--- config.mk ---
export PLATFORM = ihp-sg13g2
export DESIGN_NAME = dmem_initiator_flat
export DESIGN_NICKNAME = d
export VERILOG_FILES = /design/src/rtl/dmem_pkg.sv /design/src/rtl/dmem_initiator_if.sv /design/src/rtl/load_align.sv /design/src/rtl/dmem_initiator.sv /design/src/flat_wrapper.sv
export SDC_FILE = /design/constraint.sdc
export NUM_CORES = 1
export LEC_CHECK = 0
export BUFFER_PORTS_ARGS = -buffer_cell sg13g2_buf_2
export CORE_UTILIZATION = 38
export CTS_CLUSTER_DIAMETER = 80
export DETAILED_ROUTE_END_ITERATION = 16
export PLACE_DENSITY = 0.75
export SLEW_MARGIN = 40
export SYNTH_ARGS = -nofsm -noshare
export SYNTH_HDL_FRONTEND = slang
export SYNTH_HIERARCHICAL = 1
export SYNTH_SLANG_ARGS = --single-unit
export TNS_END_PERCENT = 100
--- constraint.sdc ---
create_clock -name clk -period 2.3 [get_ports clk]
set_clock_uncertainty 0.2 [all_clocks]
set_input_delay 0 -clock clk [delete_from_list [all_inputs] [get_ports clk]]
set_output_delay 0 -clock clk [all_outputs]
set_load 0.05 [all_outputs]
--- src/rtl/dmem_pkg.sv ---
// Shared types and constants for the data-memory initiator.
// Holds RV32I load/store width codes, FSM states and legality helpers.
package dmem_pkg;

    localparam int TIMEOUT_CYCLES_DEF = 16;

    localparam logic [2:0] F3_B  = 3'b000;
    localparam logic [2:0] F3_H  = 3'b001;
    localparam logic [2:0] F3_W  = 3'b010;
    localparam logic [2:0] F3_BU = 3'b100;
    localparam logic [2:0] F3_HU = 3'b101;

    typedef enum logic [1:0] {
        IDLE,
        ISSUE,
        WAIT_R,
        RESP
    } state_t;

    function automatic logic f3_legal(
        input logic       st,
        input logic [2:0] f3
    );
        logic ok;
        ok = (f3 == F3_B) || (f3 == F3_H) || (f3 == F3_W);
        if (!st)
            ok = ok || (f3 == F3_BU) || (f3 == F3_HU);
        return ok;
    endfunction

    // Width is carried in funct3[1:0]; the sign bit does not matter here.
    function automatic logic misaligned(
        input logic [2:0] f3,
        input logic [1:0] a
    );
        logic m;
        m = 1'b0;
        if (f3[1:0] == 2'b01)
            m = a[0];
        else if (f3[1:0] == 2'b10)
            m = (a != 2'b00);
        return m;
    endfunction

endpackage

--- src/rtl/dmem_initiator_if.sv ---
// Word-addressed memory bus between the initiator and a memory.
// Request/grant plus read-data-valid handshake.
interface dmem_initiator_if;

    logic        mem_req;
    logic        mem_we;
    logic [29:0] mem_addr;
    logic [31:0] mem_wdata;
    logic [3:0]  mem_wstrb;
    logic        mem_gnt;
    logic        mem_rvalid;
    logic [31:0] mem_rdata;

    modport master (
        output mem_req, mem_we, mem_addr, mem_wdata, mem_wstrb,
        input  mem_gnt, mem_rvalid, mem_rdata
    );

    modport slave (
        input  mem_req, mem_we, mem_addr, mem_wdata, mem_wstrb,
        output mem_gnt, mem_rvalid, mem_rdata
    );

endinterface

--- src/rtl/load_align.sv ---
// Selects the addressed byte/half of a read word and extends it.
// Purely combinational.
module load_align
    import dmem_pkg::*;
(
    input  logic [31:0] word,
    input  logic [1:0]  off,
    input  logic [2:0]  funct3,
    output logic [31:0] data
);

    logic [7:0]  b;
    logic [15:0] h;

    always_comb begin
        b    = word[{off, 3'b000} +: 8];
        h    = off[1] ? word[31:16] : word[15:0];
        data = word;
        unique case (funct3)
            F3_B:    data = {{24{b[7]}}, b};
            F3_H:    data = {{16{h[15]}}, h};
            F3_BU:   data = {24'd0, b};
            F3_HU:   data = {16'd0, h};
            default: data = word;
        endcase
    end

endmodule

--- src/rtl/dmem_initiator.sv ---
// CPU load/store to word-bus initiator with lane steering,
// load extraction and a grant/read-data timeout.
module dmem_initiator
    import dmem_pkg::*;
#(
    parameter int TIMEOUT_CYCLES = TIMEOUT_CYCLES_DEF
) (
    input  logic               clk,
    input  logic               rst,
    input  logic               req_valid,
    output logic               req_ready,
    input  logic               req_store,
    input  logic [2:0]         req_funct3,
    input  logic [31:0]        req_addr,
    input  logic [31:0]        req_wdata,
    output logic               resp_valid,
    output logic [31:0]        resp_rdata,
    output logic               resp_err,
    dmem_initiator_if.master   mem
);

    localparam int CW = $clog2(TIMEOUT_CYCLES + 1);

    state_t        state_q, state_d;
    logic          store_q;
    logic [2:0]    f3_q;
    logic [1:0]    off_q;
    logic [29:0]   addr_q;
    logic [31:0]   wdata_q;
    logic [3:0]    wstrb_q;
    logic [31:0]   rdata_q;
    logic          err_q;
    logic [CW-1:0] cnt_q;

    logic          accept;
    logic          bad;
    logic          tmo;
    logic          busy;
    logic [31:0]   st_wdata;
    logic [3:0]    st_strb;
    logic [31:0]   aligned;

    assign accept = req_valid && (state_q == IDLE);
    assign bad    = !f3_legal(req_store, req_funct3)
                 || misaligned(req_funct3, req_addr[1:0]);
    assign busy   = (state_q == ISSUE) || (state_q == WAIT_R);
    // Last permitted wait cycle; an event arriving now still wins.
    assign tmo    = (cnt_q == CW'(TIMEOUT_CYCLES - 1));

    load_align u_align (
        .word   (mem.mem_rdata),
        .off    (off_q),
        .funct3 (f3_q),
        .data   (aligned)
    );

    always_comb begin
        st_wdata = 32'd0;
        st_strb  = 4'd0;
        if (req_store) begin
            unique case (1'b1)
                req_funct3 == F3_B: begin
                    st_strb  = 4'b0001 << req_addr[1:0];
                    st_wdata = {4{req_wdata[7:0]}};
                end
                req_funct3 == F3_H: begin
                    st_strb  = 4'b0011 << req_addr[1:0];
                    st_wdata = {2{req_wdata[15:0]}};
                end
                req_funct3 == F3_W: begin
                    st_strb  = 4'b1111;
                    st_wdata = req_wdata;
                end
                default: begin
                    st_strb  = 4'd0;
                    st_wdata = 32'd0;
                end
            endcase
        end
    end

    always_comb begin
        state_d = state_q;
        unique case (state_q)
            IDLE:
                if (accept)
                    state_d = bad ? RESP : ISSUE;
            ISSUE:
                if (mem.mem_gnt)
                    state_d = store_q ? RESP : WAIT_R;
                else if (tmo)
                    state_d = RESP;
            WAIT_R:
                if (mem.mem_rvalid || tmo)
                    state_d = RESP;
            RESP:
                state_d = IDLE;
        endcase
    end

    always_ff @(posedge clk) begin
        if (rst)
            state_q <= IDLE;
        else
            state_q <= state_d;
    end

    always_ff @(posedge clk) begin
        if (rst) begin
            store_q <= 1'b0;
            f3_q    <= 3'd0;
            off_q   <= 2'd0;
            addr_q  <= 30'd0;
            wdata_q <= 32'd0;
            wstrb_q <= 4'd0;
            rdata_q <= 32'd0;
            err_q   <= 1'b0;
            cnt_q   <= '0;
        end else begin
            if (accept) begin
                store_q <= req_store;
                f3_q    <= req_funct3;
                off_q   <= req_addr[1:0];
                addr_q  <= req_addr[31:2];
                wdata_q <= bad ? 32'd0 : st_wdata;
                wstrb_q <= bad ? 4'd0 : st_strb;
                rdata_q <= 32'd0;
                err_q   <= bad;
            end else if (state_q == ISSUE) begin
                if (!mem.mem_gnt && tmo)
                    err_q <= 1'b1;
            end else if (state_q == WAIT_R) begin
                if (mem.mem_rvalid)
                    rdata_q <= aligned;
                else if (tmo)
                    err_q <= 1'b1;
            end
            if (state_d != state_q)
                cnt_q <= '0;
            else if (busy)
                cnt_q <= cnt_q + 1'b1;
            else
                cnt_q <= '0;
        end
    end

    assign req_ready     = (state_q == IDLE);
    assign resp_valid    = (state_q == RESP);
    assign resp_rdata    = rdata_q;
    assign resp_err      = err_q;
    assign mem.mem_req   = (state_q == ISSUE);
    assign mem.mem_we    = (state_q == ISSUE) && store_q;
    assign mem.mem_addr  = addr_q;
    assign mem.mem_wdata = wdata_q;
    assign mem.mem_wstrb = wstrb_q;

endmodule

--- src/flat_wrapper.sv ---
// flat-port wrapper written by rule: the top's interface ports become plain ports
module dmem_initiator_flat import dmem_pkg::*;
#(
    parameter int TIMEOUT_CYCLES = TIMEOUT_CYCLES_DEF
)
  (clk, rst, req_valid, req_ready, req_store, req_funct3, req_addr, req_wdata, resp_valid, resp_rdata, resp_err, mem_mem_req, mem_mem_we, mem_mem_addr, mem_mem_wdata, mem_mem_wstrb, mem_mem_gnt, mem_mem_rvalid, mem_mem_rdata);
  dmem_initiator_if mem_i ();
  input  logic clk;
  input  logic rst;
  input  logic req_valid;
  output logic req_ready;
  input  logic req_store;
  input  logic [2:0] req_funct3;
  input  logic [31:0] req_addr;
  input  logic [31:0] req_wdata;
  output logic resp_valid;
  output logic [31:0] resp_rdata;
  output logic resp_err;
  output wire logic [$bits(mem_i.mem_req)-1:0] mem_mem_req;
  output wire logic [$bits(mem_i.mem_we)-1:0] mem_mem_we;
  output wire logic [$bits(mem_i.mem_addr)-1:0] mem_mem_addr;
  output wire logic [$bits(mem_i.mem_wdata)-1:0] mem_mem_wdata;
  output wire logic [$bits(mem_i.mem_wstrb)-1:0] mem_mem_wstrb;
  input wire logic [$bits(mem_i.mem_gnt)-1:0] mem_mem_gnt;
  input wire logic [$bits(mem_i.mem_rvalid)-1:0] mem_mem_rvalid;
  input wire logic [$bits(mem_i.mem_rdata)-1:0] mem_mem_rdata;
  assign mem_mem_req = mem_i.mem_req;
  assign mem_mem_we = mem_i.mem_we;
  assign mem_mem_addr = mem_i.mem_addr;
  assign mem_mem_wdata = mem_i.mem_wdata;
  assign mem_mem_wstrb = mem_i.mem_wstrb;
  assign mem_i.mem_gnt = mem_mem_gnt;
  assign mem_i.mem_rvalid = mem_mem_rvalid;
  assign mem_i.mem_rdata = mem_mem_rdata;
  dmem_initiator #(.TIMEOUT_CYCLES(TIMEOUT_CYCLES)) u_core (.clk(clk), .rst(rst), .req_valid(req_valid), .req_ready(req_ready), .req_store(req_store), .req_funct3(req_funct3), .req_addr(req_addr), .req_wdata(req_wdata), .resp_valid(resp_valid), .resp_rdata(resp_rdata), .resp_err(resp_err), .mem(mem_i));
endmodule
# After elaboration in Yosys (flattened, before gate mapping)
# Index checks and enable logic that the tools add are counted.
# op_classes
add_sub_neg	1
n_reduce_logical	22
n_bitwise	2
mux	24
shifts	3
eq_ne	16
# op_table
cell	n
$pmux W32 S4	1
$pmux W32 S3	1
$mux W32	2
$shiftx A32 B6 Y8	1
$mux W16	1
$eq A3 B3 Y1 const B	4
$pmux W4 S3	1
$mux W1	10
$mux W2	5
$mux W4	2
$pmux W2 S4	1
$logic_or A1 B1 Y1	7
$eq A2 B2 Y1 const B	3
$eq A3 B1 Y1 const B	2
$logic_not A3 Y1	2
$reduce_bool A3 Y1	2
$add A5 B1 Y5 const B	1
$eq A5 B4 Y1 const B	1
$eq A2 B1 Y1 const B	2
$reduce_and A4 Y1	1
$shl A1 B2 Y4 const A	1
$shl A2 B2 Y4 const A	1
$eq A3 B2 Y1 const B	1
$logic_and A1 B1 Y1	3
10 further kinds	12
# word_totals
ff_bits	112
output_inout_bits	103
wordCells	78

# Logic depth before layout (Yosys ltp)
# Gate-level depths: netlist of the first run.
# depth
word_depth	13
mapped_depth	9
depth_no_buf	6

# Modules after synthesis
# Netlist of the first run, hierarchy kept.
# by_module_without_submodules
mod	instances	area_per_inst_um2	cells_per_inst
dmem_initiator	1	9332.9	561
load_align	1	1216.9	127

# Worst setup path before layout of the first run
# Ideal clock, no wire load.
# synth_path
path_type	flip-flop to flip-flop
from	register u_core.off_q[1]
to	register u_core.rdata_q[16], in the netlist u_core/resp_rdata[16]
arrival_ns	0.927
required_time_ns	1.974
path_stages_with_launch	10
path_buffers	3
path_slack_ns	1.047
synth_period_minus_slack_ns	1.253
setup_time_ns	0.126
path_cell_list	dfrbpq_1 buf_8 mux2_1 nand3_1 a21o_1 buf_8 buf_16 o21ai_1 nand2_1 a21oi_1
# synth_between
elab_chain_cells	2
word_cells_on_any_way	3
classes_between	shift: 1; mux: 2
# synth_lines
element	line	rtl
start: declaration	dmem_initiator.sv:27	logic [1:0] off_q;
start signal: assignment	dmem_initiator.sv:123	off_q <= req_addr[1:0];
$shiftx A32 B6 Y8 or $mux W16 (tied branches)	load_align.sv:16, load_align.sv:17	
$pmux W32 S4 *	load_align.sv:19	unique case (funct3)
net u_core.aligned[16]	dmem_initiator.sv:41	logic [31:0] aligned;
end signal: assignment	dmem_initiator.sv:134	rdata_q <= aligned;
end: declaration	dmem_initiator.sv:31	logic [31:0] rdata_q;
# Mark *: on every way through the listed nets, which the timed path passes. The rest lies on a longest branch.
# A chain may end at the register's enable or synchronous reset.

# Final worst setup path of the first run
# layout_path
from	register u_core.f3_q[0]
to	register u_core.rdata_q[14], in the netlist u_core/resp_rdata[14]
# layout_between
elab_chain_cells	2
word_cells_on_any_way	5
classes_between	eq/ne: 3; mux: 1; reduce/logical: 1
# layout_lines
element	line	rtl
start: declaration	dmem_initiator.sv:26	logic [2:0] f3_q;
start signal: assignment	dmem_initiator.sv:122	f3_q <= req_funct3;
$eq A3 B3 Y1, or another cell as far along	load_align.sv:19	
$pmux W32 S4 *	load_align.sv:19	
net u_core.aligned[14]	dmem_initiator.sv:41	
# Marks and branches as above.

==> impl_metrics.csv, run 1 <==
group,metric,value,unit
sta,max_clock_freq,472,MHz
detailed_routing,antenna_violating_nets_post_route,0,
detailed_routing,post_detailed_route_wirelength_per_cell,26.9,um
synthesis,yosysTopAreaCellShare,52.0,%
placed_design,portBuffers,207,
clock_network,cts_htree_levels,4,
detailed_routing,drt-initial-drc-count,406,
global_route,grt_first_pass_wirelength,48900,um
sta,tightest_slew,0.358,ns
cells_and_area,utilization,61.9,%
clock_network,tritoncts,"done",
synthesis,flip_flop_and_latch_count_after_synthesis,112,
floorplanning,top_ports,208,
sta,post-route-min-period,2.12,ns
floorplanning,coreArea,0.0270,mm2
pwr,power-per-cell-area,326,mW/mm2
sta,totalNegativeSetupSlack,0,ns
sta,maxSlewViolCount,0,
cells_and_area,drive_above_1_share,19.3,%
global_route,grt_antenna_before_repair,0,
critical_path,critical_path.endpoint_type,"flop",
critical_path,critPathMaxFanout,8,
cells_and_area,final_nets,1315,
global_route,grt_start_max_net_pins,17,
synthesis,synth_area,0.0106,mm2
cells_and_area,n_antenna_cell,0,
floorplanning,num_rows,43,
synthesis,synth_area_leaders,"sg13g2_dfrbpq_1 (52%), sg13g2_nand2_1 (13%), sg13g2_a21oi_1 (8.6%)",
detailed_routing,dr_total_vias,6563,
sta,report.final.hold_viol_count,0,
synthesis,synth.lib_cells_used.distinct,32,
detailed_routing,drt-total-wl,32500,um
floorplanning,initial_util,39.1,%
critical_path,timing.critical_path.slowest_cell_delay,0.39,ns
floorplanning,die_y,202,um
placed_design,placed_cell_area,0.0131,mm2
clock_network,cts_max_path_buffers,2,
synthesis,netlist_instances,688,
pwr,ir_drop,7.15,mV
clock_network,path_clk_slew,0.03,ns
clock_network,clkSinkCount,112,
global_route,first_global_vias,6691,
sta,rsz0062_at_grt,"false",
sta,setup-violations-final,0,
global_route,globalRoute.totalOverflow,0,
clock_network,insertion_delay,0.30,ns
floorplanning,floorplan.die_area,0.0407,mm2
critical_path,worstPathRequired,2.28,ns
pwr,power.total,5.44,mW
floorplanning,die_w,202,um
placed_design,place_congestion,0.600,
detailed_routing,dr.pass1.iters,5,
synthesis,synthesis.area_per_instance,15.3,um2
critical_path,worstPathCellList,"nor2b_1 -> nand3_1 -> a21o_1 -> nand2_1 -> nand2_1 -> dlygate4sd3_1 -> a21oi_1 -> dlygate4sd3_1",
clock_network,clock-root-buffer,"sg13g2_buf_8",
clock_network,post-cts-setup-buffer-count,0,
sta,finalCritPeriodShare,92.2,%
cells_and_area,n_fill_cell,1310,
synthesis,synth-seq-area-share,52.0,%
floorplanning,tapCellCount,0,
placed_design,dp_hpwl,21500,um
global_route,groute.usage.overall,10.6,%
sta,max_fanout_violation_count,1,
cells_and_area,finish.instance_area,0.0167,mm2
critical_path,setup.worst_path.class,"reg -> reg",
detailed_routing,detail_route.drc_violations,0,
synthesis,yosysWarnings,5,
sta,slew_headroom,85.7,%
critical_path,crit_arrival,2.10,ns
pwr,leakagePower,794,nW
detailed_routing,vias_per_cell,5.43,
synthesis,synth_top_area_cell,"sg13g2_dfrbpq_1",
status,violated_checks,"max-fanout violations",
flow_run,drv_cap,0,
status,outcome,"finished, violations left",
hold_path,hold_class,"in -> reg",
clock_network,cts_inserted_buffers,17,
sta,final.hold.worst_slack,0.0724,ns
critical_path,critPathSlowestCell,"sg13g2_dlygate4sd3_1",
critical_path,startpoint_class_of_the_critical_path,"flop",
cells_and_area,syn_to_final_growth,58.3,%
==> state kept, by name, summed over array words and instances (netlist names) <==
name                  count
u_core/mem.mem_addr      30
u_core/state_q            2
u_core/resp_err           1
u_core/store_q            1
u_core/f3_q               3
u_core/off_q              2
u_core/mem.mem_wstrb      4
u_core/resp_rdata        32
u_core/mem.mem_wdata     32
u_core/cnt_q              5
==> routing by layer <==
metal / up-vias / track usage [%] / routed length [um]
Metal1: 3316 / - / -
Metal2: 2999 / 27.7 / 17400
Metal3: 248 / 15.7 / 13600
Metal4: 0 / 0.239 / 1480
Metal5: - / 0 / 0
==> cell families after synthesis <==
kind of cell	count (synthesis)	share of synthesized area [%]
compound gates	209	18.8
buf+inv	94	8.08
flops	112	52.0
simple gates	266	20.1
mux	3	0.516
other cells	1	0.0688
xor+xnor	3	0.413
==> worst max-delay path, delay by kind of cell, from the launching register on <==
kind / cells / cell delay [ns]
buf+inv: 2 / 0.76
simple gates: 4 / 0.51
compound gates: 2 / 0.30
flops: 1 / 0.24
==> synth_stat cells <==
cell type / n
sg13g2_a221oi_1: 2
sg13g2_buf_2: 23
sg13g2_nand4_1: 6
sg13g2_buf_4: 2
sg13g2_o21ai_1: 73
sg13g2_a22oi_1: 23
sg13g2_nand2_2: 2
sg13g2_or2_1: 2
sg13g2_xnor2_1: 1
sg13g2_inv_2: 1
sg13g2_a21o_1: 11
sg13g2_nor2_2: 2
sg13g2_mux2_1: 3
sg13g2_and2_1: 5
sg13g2_and3_1: 5
sg13g2_nand2b_1: 6
sg13g2_inv_1: 39
sg13g2_buf_1: 19
sg13g2_nor2_1: 14
sg13g2_nor2b_1: 12
sg13g2_nor3_1: 1
sg13g2_xor2_1: 2
sg13g2_tiehi: 1
sg13g2_buf_16: 1
sg13g2_and4_1: 3
sg13g2_a21oi_1: 100
sg13g2_nor2b_2: 1
sg13g2_nand3b_1: 7
sg13g2_nand2_1: 194
sg13g2_buf_8: 9
sg13g2_dfrbpq_1: 112
sg13g2_nand3_1: 6
==> per-stage QoR <==
step,worst slack [ns],cells
after global placement,0.751,1014
after detailed placement,0.666,1014
after global routing,0.0475,1208
after CTS,0.155,1208
after floorplan,1.05,799
final,0.180,1208
==> final timing paths <==
| check | start | endpoint | slack [ns] | cells after the start |
|---|---|---|---|---|
| max | u_core/f3_q[0]$_SDFFE_PP0P_ | u_core/resp_rdata[14]$_SDFFE_PP0P_ | 0.18 | 8 |
| min | req_addr[12] | u_core/mem.mem_addr[10]$_SDFFE_PP0P_ | 0.07 | 4 |
| max reg2reg | u_core/f3_q[0]$_SDFFE_PP0P_ | u_core/resp_rdata[14]$_SDFFE_PP0P_ | 0.18 | 8 |
| min reg2reg | u_core/mem.mem_wstrb[3]$_SDFFE_PP0P_ | u_core/mem.mem_wstrb[3]$_SDFFE_PP0P_ | 0.08 | 2 |
==> report_power, final <==
part | total [mW] | internal [mW] | switching, mW
Sequential | 2.84 | 2.79 | 0.0503
Clock | 1.59 | 1.04 | 0.548
Combinational | 1.01 | 0.433 | 0.572
Total | 5.44 | 4.27 | 1.17
==> placed cells by master, fill, tap and decap left out, types with 7 or more instances in the layout <==
cell and n:
sg13g2_buf_16 16, sg13g2_a21oi_1 100, sg13g2_a21o_1 11, sg13g2_dfrbpq_1 112
sg13g2_inv_1 39, sg13g2_nor2_1 14, sg13g2_nor2b_1 12, sg13g2_o21ai_1 73
sg13g2_a22oi_1 23, sg13g2_buf_2 209, sg13g2_tiehi 112, sg13g2_nand3b_1 7
sg13g2_dlygate4sd3_1 177, sg13g2_nand2_1 194, sg13g2_buf_1 59
==> timing repair <==
action / 4_1_cts / 5_1_grt
endpoints found under the hold margin: 112 / 0
gates resized for setup: 0 / 1
setup endpoints to repair: 0 / 1
hold buffers: 177 / 0
==> cell type report <==
type	count	area (um2)	share of cell area (%)
clock buffers	17	749	4.49
tie cells	112	813	4.87
repair buffers	446	5230	31.3
multi-input cells	481	4200	25.2
inverters	40	220	1.31
flip-flops and latches	112	5490	32.9
(Power assumes the default switching activity.)
==> run 2, diff against run 1 <==
MAX_ROUTING_LAYER = Metal4   (was not set)
==> impl_metrics.csv, run 2 (synthesis gave the netlist of run 1 again) <==
group,metric,value,unit
sta,maxSlewViolCount,0,
clock_network,insertion_delay,0.30,ns
global_route,grt_first_pass_wirelength,49200,um
critical_path,crit_arrival,2.11,ns
detailed_routing,post_detailed_route_wirelength_per_cell,27.0,um
floorplanning,die_w,202,um
pwr,leakagePower,794,nW
cells_and_area,n_fill_cell,1310,
sta,post-route-min-period,2.13,ns
detailed_routing,dr.pass1.iters,4,
global_route,groute.usage.overall,14.7,%
clock_network,cts_max_path_buffers,2,
floorplanning,coreArea,0.0270,mm2
critical_path,critical_path.endpoint_type,"flop",
cells_and_area,finish.instance_area,0.0167,mm2
global_route,grt_antenna_before_repair,0,
cells_and_area,layout.cells.most_common_list,"sg13g2_buf_2 (209), sg13g2_nand2_1 (194), sg13g2_dlygate4sd3_1 (177)",
critical_path,critPathMaxFanout,8,
clock_network,path_clk_slew,0.03,ns
status,violated_checks,"max-fanout violations",
pwr,ir_drop,7.20,mV
critical_path,setup.worst_path.class,"reg -> reg",
detailed_routing,drt-initial-drc-count,384,
sta,max_clock_freq,470,MHz
clock_network,cts_inserted_buffers,17,
sta,rsz0062_at_grt,"false",
global_route,globalRoute.totalOverflow,0,
floorplanning,top_ports,208,
placed_design,placed_cell_area,0.0131,mm2
detailed_routing,antenna_violating_nets_post_route,0,
floorplanning,initial_util,39.1,%
placed_design,place_inst,1014,
cells_and_area,area_of_combinational_cells_with_multiple_inputs,0.00420,mm2
global_route,grt_start_max_net_pins,17,
placed_design,place_congestion,0.755,
critical_path,worstPathRequired,2.28,ns
sta,setup-violations-final,0,
placed_design,dp_hpwl,21500,um
sta,max_fanout_violation_count,1,
cells_and_area,drive_above_1_share,19.3,%
cells_and_area,utilization,61.9,%
sta,slew_headroom,85.0,%
floorplanning,floorplan.die_area,0.0407,mm2
clock_network,clock-root-buffer,"sg13g2_buf_8",
clock_network,cts_htree_levels,4,
critical_path,startpoint_class_of_the_critical_path,"flop",
detailed_routing,drt-total-wl,32600,um
detailed_routing,detail_route.drc_violations,0,
floorplanning,num_rows,43,
cells_and_area,seq_area,0.00549,mm2
sta,totalNegativeSetupSlack,0,ns
placed_design,portBuffers,207,
hold_path,hold_class,"in -> reg",
global_route,first_global_vias,6757,
cells_and_area,final_nets,1315,
cells_and_area,fin_cells,1208,
detailed_routing,dr_total_vias,6511,
clock_network,clkSinkCount,112,
clock_network,tritoncts,"done",
sta,tightest_slew,0.376,ns
cells_and_area,syn_to_final_growth,58.3,%
pwr,power-per-cell-area,326,mW/mm2
detailed_routing,vias_per_cell,5.39,
floorplanning,tapCellCount,0,
sta,report.final.hold_viol_count,0,
cells_and_area,n_antenna_cell,0,
sta,finalCritPeriodShare,92.5,%
cells_and_area,final_common_cell,"sg13g2_buf_2",
flow_run,drv_cap,0,
floorplanning,die_y,202,um
status,outcome,"finished, violations left",
-- run 2: cell counts in the layout (fill, tap and decap cells not counted) --
No cell type changed its count.
-- run 2: area by class of cell --
cell class	count	share of cell area, %
Timing Repair Buffer	446	31.3
Multi-Input combinational cell	481	25.2
Clock buffer	17	4.49
Inverter	40	1.31
Sequential cell	112	32.9
Tie cell	112	4.87
-- run 2: per-layer routing --
| metal | up-vias | global-route usage [%] | wire, um |
|---|---|---|---|
| Metal5 | - | - | 0 |
| Metal3 | 220 | 15.7 | 13700 |
| Metal2 | 2982 | 27.7 | 17500 |
| Metal4 | 0 | 0.315 | 1320 |
| Metal1 | 3309 | - | - |
-- run 2: where the power goes --
part | total (mW) | internal (mW) | switching (mW)
Combinational | 1.01 | 0.433 | 0.574
Sequential | 2.84 | 2.79 | 0.0500
Clock | 1.59 | 1.04 | 0.551
Total | 5.44 | 4.27 | 1.17
-- run 2: critical path, stage by stage (launching register included) --
cell and delay [ns]:
sg13g2_dfrbpq_1 0.23, sg13g2_nor2_2 0.09, sg13g2_buf_1 0.17, sg13g2_and4_1 0.27
sg13g2_nand4_1 0.17, sg13g2_dlygate4sd3_1 0.43, sg13g2_o21ai_1 0.05, sg13g2_dlygate4sd3_1 0.40
-- run 2: timing repair --
item	CTS	global route
endpoints found under the setup margin	0	1
hold buffers	177	0
setup buffers	0	0
endpoints found under the hold margin	112	0
gates resized for setup	0	1
-- run 2: final timing paths --
check,startpoint,end,slack [ns],cells past startpoint
max reg2reg,u_core/state_q[0]$_SDFF_PP0_,u_core/mem.mem_wdata[20]$_SDFFE_PP0P_,0.17,7
max,u_core/state_q[0]$_SDFF_PP0_,u_core/mem.mem_wdata[20]$_SDFFE_PP0P_,0.17,7
min,req_addr[12],u_core/mem.mem_addr[10]$_SDFFE_PP0P_,0.07,4
min reg2reg,u_core/mem.mem_wstrb[3]$_SDFFE_PP0P_,u_core/mem.mem_wstrb[3]$_SDFFE_PP0P_,0.08,2
-- run 2: per-stage QoR --
stage	power (mW)	setup WS, ns	hold slack [ns]
floorplan	3.40	1.05	-0.0993
global placement	3.60	0.751	-0.0290
detailed placement	3.61	0.666	-0.0294
CTS	5.42	0.155	0.0114
global route	5.61	0.0296	0.0496
finish	5.44	0.172	0.0741
==> run 3, diff against run 2 <==
CORE_UTILIZATION = 29   (was 38)
PLACE_DENSITY = 0.62   (was 0.75)
==> impl_metrics.csv, run 3 (synthesis gave the netlist of run 1 again) <==
group,metric,value,unit
detailed_routing,metal2_length,16000,um
cells_and_area,n_antenna_cell,0,
sta,slew_headroom,85.3,%
sta,finalCritPeriodShare,94.7,%
sta,maxSlewViolCount,0,
cells_and_area,syn_to_final_growth,57.1,%
cells_and_area,final_common_cell,"sg13g2_buf_2",
floorplanning,initial_util,29.4,%
placed_design,dp_slack,0.753,ns
sta,max_clock_freq,459,MHz
floorplanning,coreArea,0.0359,mm2
floorplanning,tapCellCount,0,
sta,final.hold.worst_slack,0.0499,ns
sta,post-route-min-period,2.18,ns
hold_path,hold_class,"in -> reg",
clock_network,path_clk_slew,0.03,ns
critical_path,startpoint_class_of_the_critical_path,"flop",
critical_path,setup.worst_path.class,"reg -> reg",
cells_and_area,n_fill_cell,2138,
critical_path,worstSetupStartpoint,"u_core/off_q[1]$_SDFFE_PP0P_",
placed_design,portBuffers,207,
sta,setup-violations-final,0,
detailed_routing,drt-initial-drc-count,280,
clock_network,post-cts-setup-buffer-count,0,
critical_path,crit_arrival,2.16,ns
status,outcome,"finished, violations left",
pwr,power-per-cell-area,327,mW/mm2
sta,report.final.hold_viol_count,0,
cells_and_area,finish.instance_area,0.0166,mm2
critical_path,critical_path.endpoint_type,"flop",
global_route,globalRoute.totalOverflow,0,
global_route,grt_antenna_before_repair,0,
detailed_routing,dr_total_vias,6218,
sta,setup_ws,0.121,ns
global_route,grt_first_pass_wirelength,46900,um
clock_network,clkSinkCount,112,
global_route,first_global_vias,6643,
detailed_routing,metal4_wirelength,622,um
critical_path,rr_startpoint,"u_core/off_q[1]$_SDFFE_PP0P_",
cells_and_area,final_nets,1308,
floorplanning,die_w,226,um
clock_network,tritoncts,"done",
cells_and_area,drive_above_1_share,19.2,%
detailed_routing,dr.max_layer_used,"Metal4",
detailed_routing,drt-total-wl,30900,um
floorplanning,die_y,226,um
detailed_routing,metal3_wirelength,14200,um
cells_and_area,layout.cells.most_common_list,"sg13g2_buf_2 (208), sg13g2_nand2_1 (194), sg13g2_dlygate4sd3_1 (170)",
placed_design,dp_hpwl,22500,um
clock_network,postCtsResizedCells,0,
sta,tightest_slew,0.368,ns
pwr,power.total,5.42,mW
sta,max_fanout_violation_count,1,
floorplanning,floorplan.die_area,0.0510,mm2
hold_path,worstHoldStart,"req_addr[15]",
clock_network,cts_htree_levels,4,
flow_run,drv_cap,0,
clock_network,cts_inserted_buffers,17,
placed_design,placed_cell_area,0.0131,mm2
floorplanning,top_ports,208,
floorplanning,num_rows,50,
detailed_routing,dr.pass1.iters,4,
status,violated_checks,"max-fanout violations",
clock_network,cts_max_path_buffers,2,
clock_network,clock-root-buffer,"sg13g2_buf_8",
critical_path,critPathMaxFanout,8,
detailed_routing,vias_per_cell,5.18,
pwr,ir_drop,18.3,mV
detailed_routing,antenna_violating_nets_post_route,0,
cells_and_area,seq_area,0.00549,mm2
pwr,leakagePower,1330,nW
sta,rsz0062_at_grt,"false",
critical_path,worstPathRequired,2.28,ns
detailed_routing,post_detailed_route_wirelength_per_cell,25.7,um
sta,totalNegativeSetupSlack,0,ns
global_route,grt_start_max_net_pins,17,
placed_design,place_congestion,0.728,
detailed_routing,detail_route.drc_violations,0,
clock_network,insertion_delay,0.30,ns
cells_and_area,area_of_combinational_cells_with_multiple_inputs,0.00420,mm2
global_route,groute.usage.overall,11.1,%
-- run 3: where the power goes --
group | switching [mW] | internal [mW] | total (mW)
logic | 0.559 | 0.418 | 0.977
clock network | 0.565 | 1.04 | 1.61
registers | 0.0485 | 2.79 | 2.84
-- run 3: area by class of cell --
| cell class | count | share of cell area [%] |
|---|---|---|
| inverter | 40 | 1.32 |
| multi-input combinational | 481 | 25.4 |
| tie | 112 | 4.90 |
| clock buffer | 17 | 4.52 |
| timing repair buffer | 439 | 30.8 |
| sequential | 112 | 33.1 |
-- run 3: timing repair --
item,in CTS,in global routing
endpoints found under the setup margin,0,0
hold buffers,168,2
hold endpoints to repair,112,2
-- run 3: critical path: stages (launching register included) --
cell and delay [ns]:
sg13g2_dfrbpq_1 0.18, sg13g2_buf_1 0.16, sg13g2_mux2_1 0.19, sg13g2_nand2_1 0.06, sg13g2_a21o_1 0.20, sg13g2_buf_1 0.17
sg13g2_o21ai_1 0.07, sg13g2_nand2_1 0.04, sg13g2_dlygate4sd3_1 0.37, sg13g2_a21oi_1 0.06, sg13g2_dlygate4sd3_1 0.38
-- run 3: metrics by stage --
| step | util (%) | std cells |
|---|---|---|
| 6_report | 46.1 | 1201 |
| 5_1_grt | 46.1 | 1201 |
| 4_1_cts | 46.1 | 1199 |
| 3_5_place_dp | 36.3 | 1014 |
| 3_3_place_gp | 36.3 | 1014 |
| 2_1_floorplan | - | 799 |
-- run 3: per-layer routing --
layer / global-route usage (%) / vias up
Metal1: - / 3293
Metal5: - / -
Metal2: 19.6 / 2815
Metal4: 0.0516 / 0
Metal3: 13.0 / 110
-- run 3: path summary, 6_finish.rpt --
kind,end,slack (ns),cells past startpoint
min,u_core/mem.mem_addr[13]$_SDFFE_PP0P_,0.05,4
max reg2reg,u_core/resp_rdata[31]$_SDFFE_PP0P_,0.12,10
max,u_core/resp_rdata[31]$_SDFFE_PP0P_,0.12,10
min reg2reg,u_core/mem.mem_wstrb[0]$_SDFFE_PP0P_,0.08,2
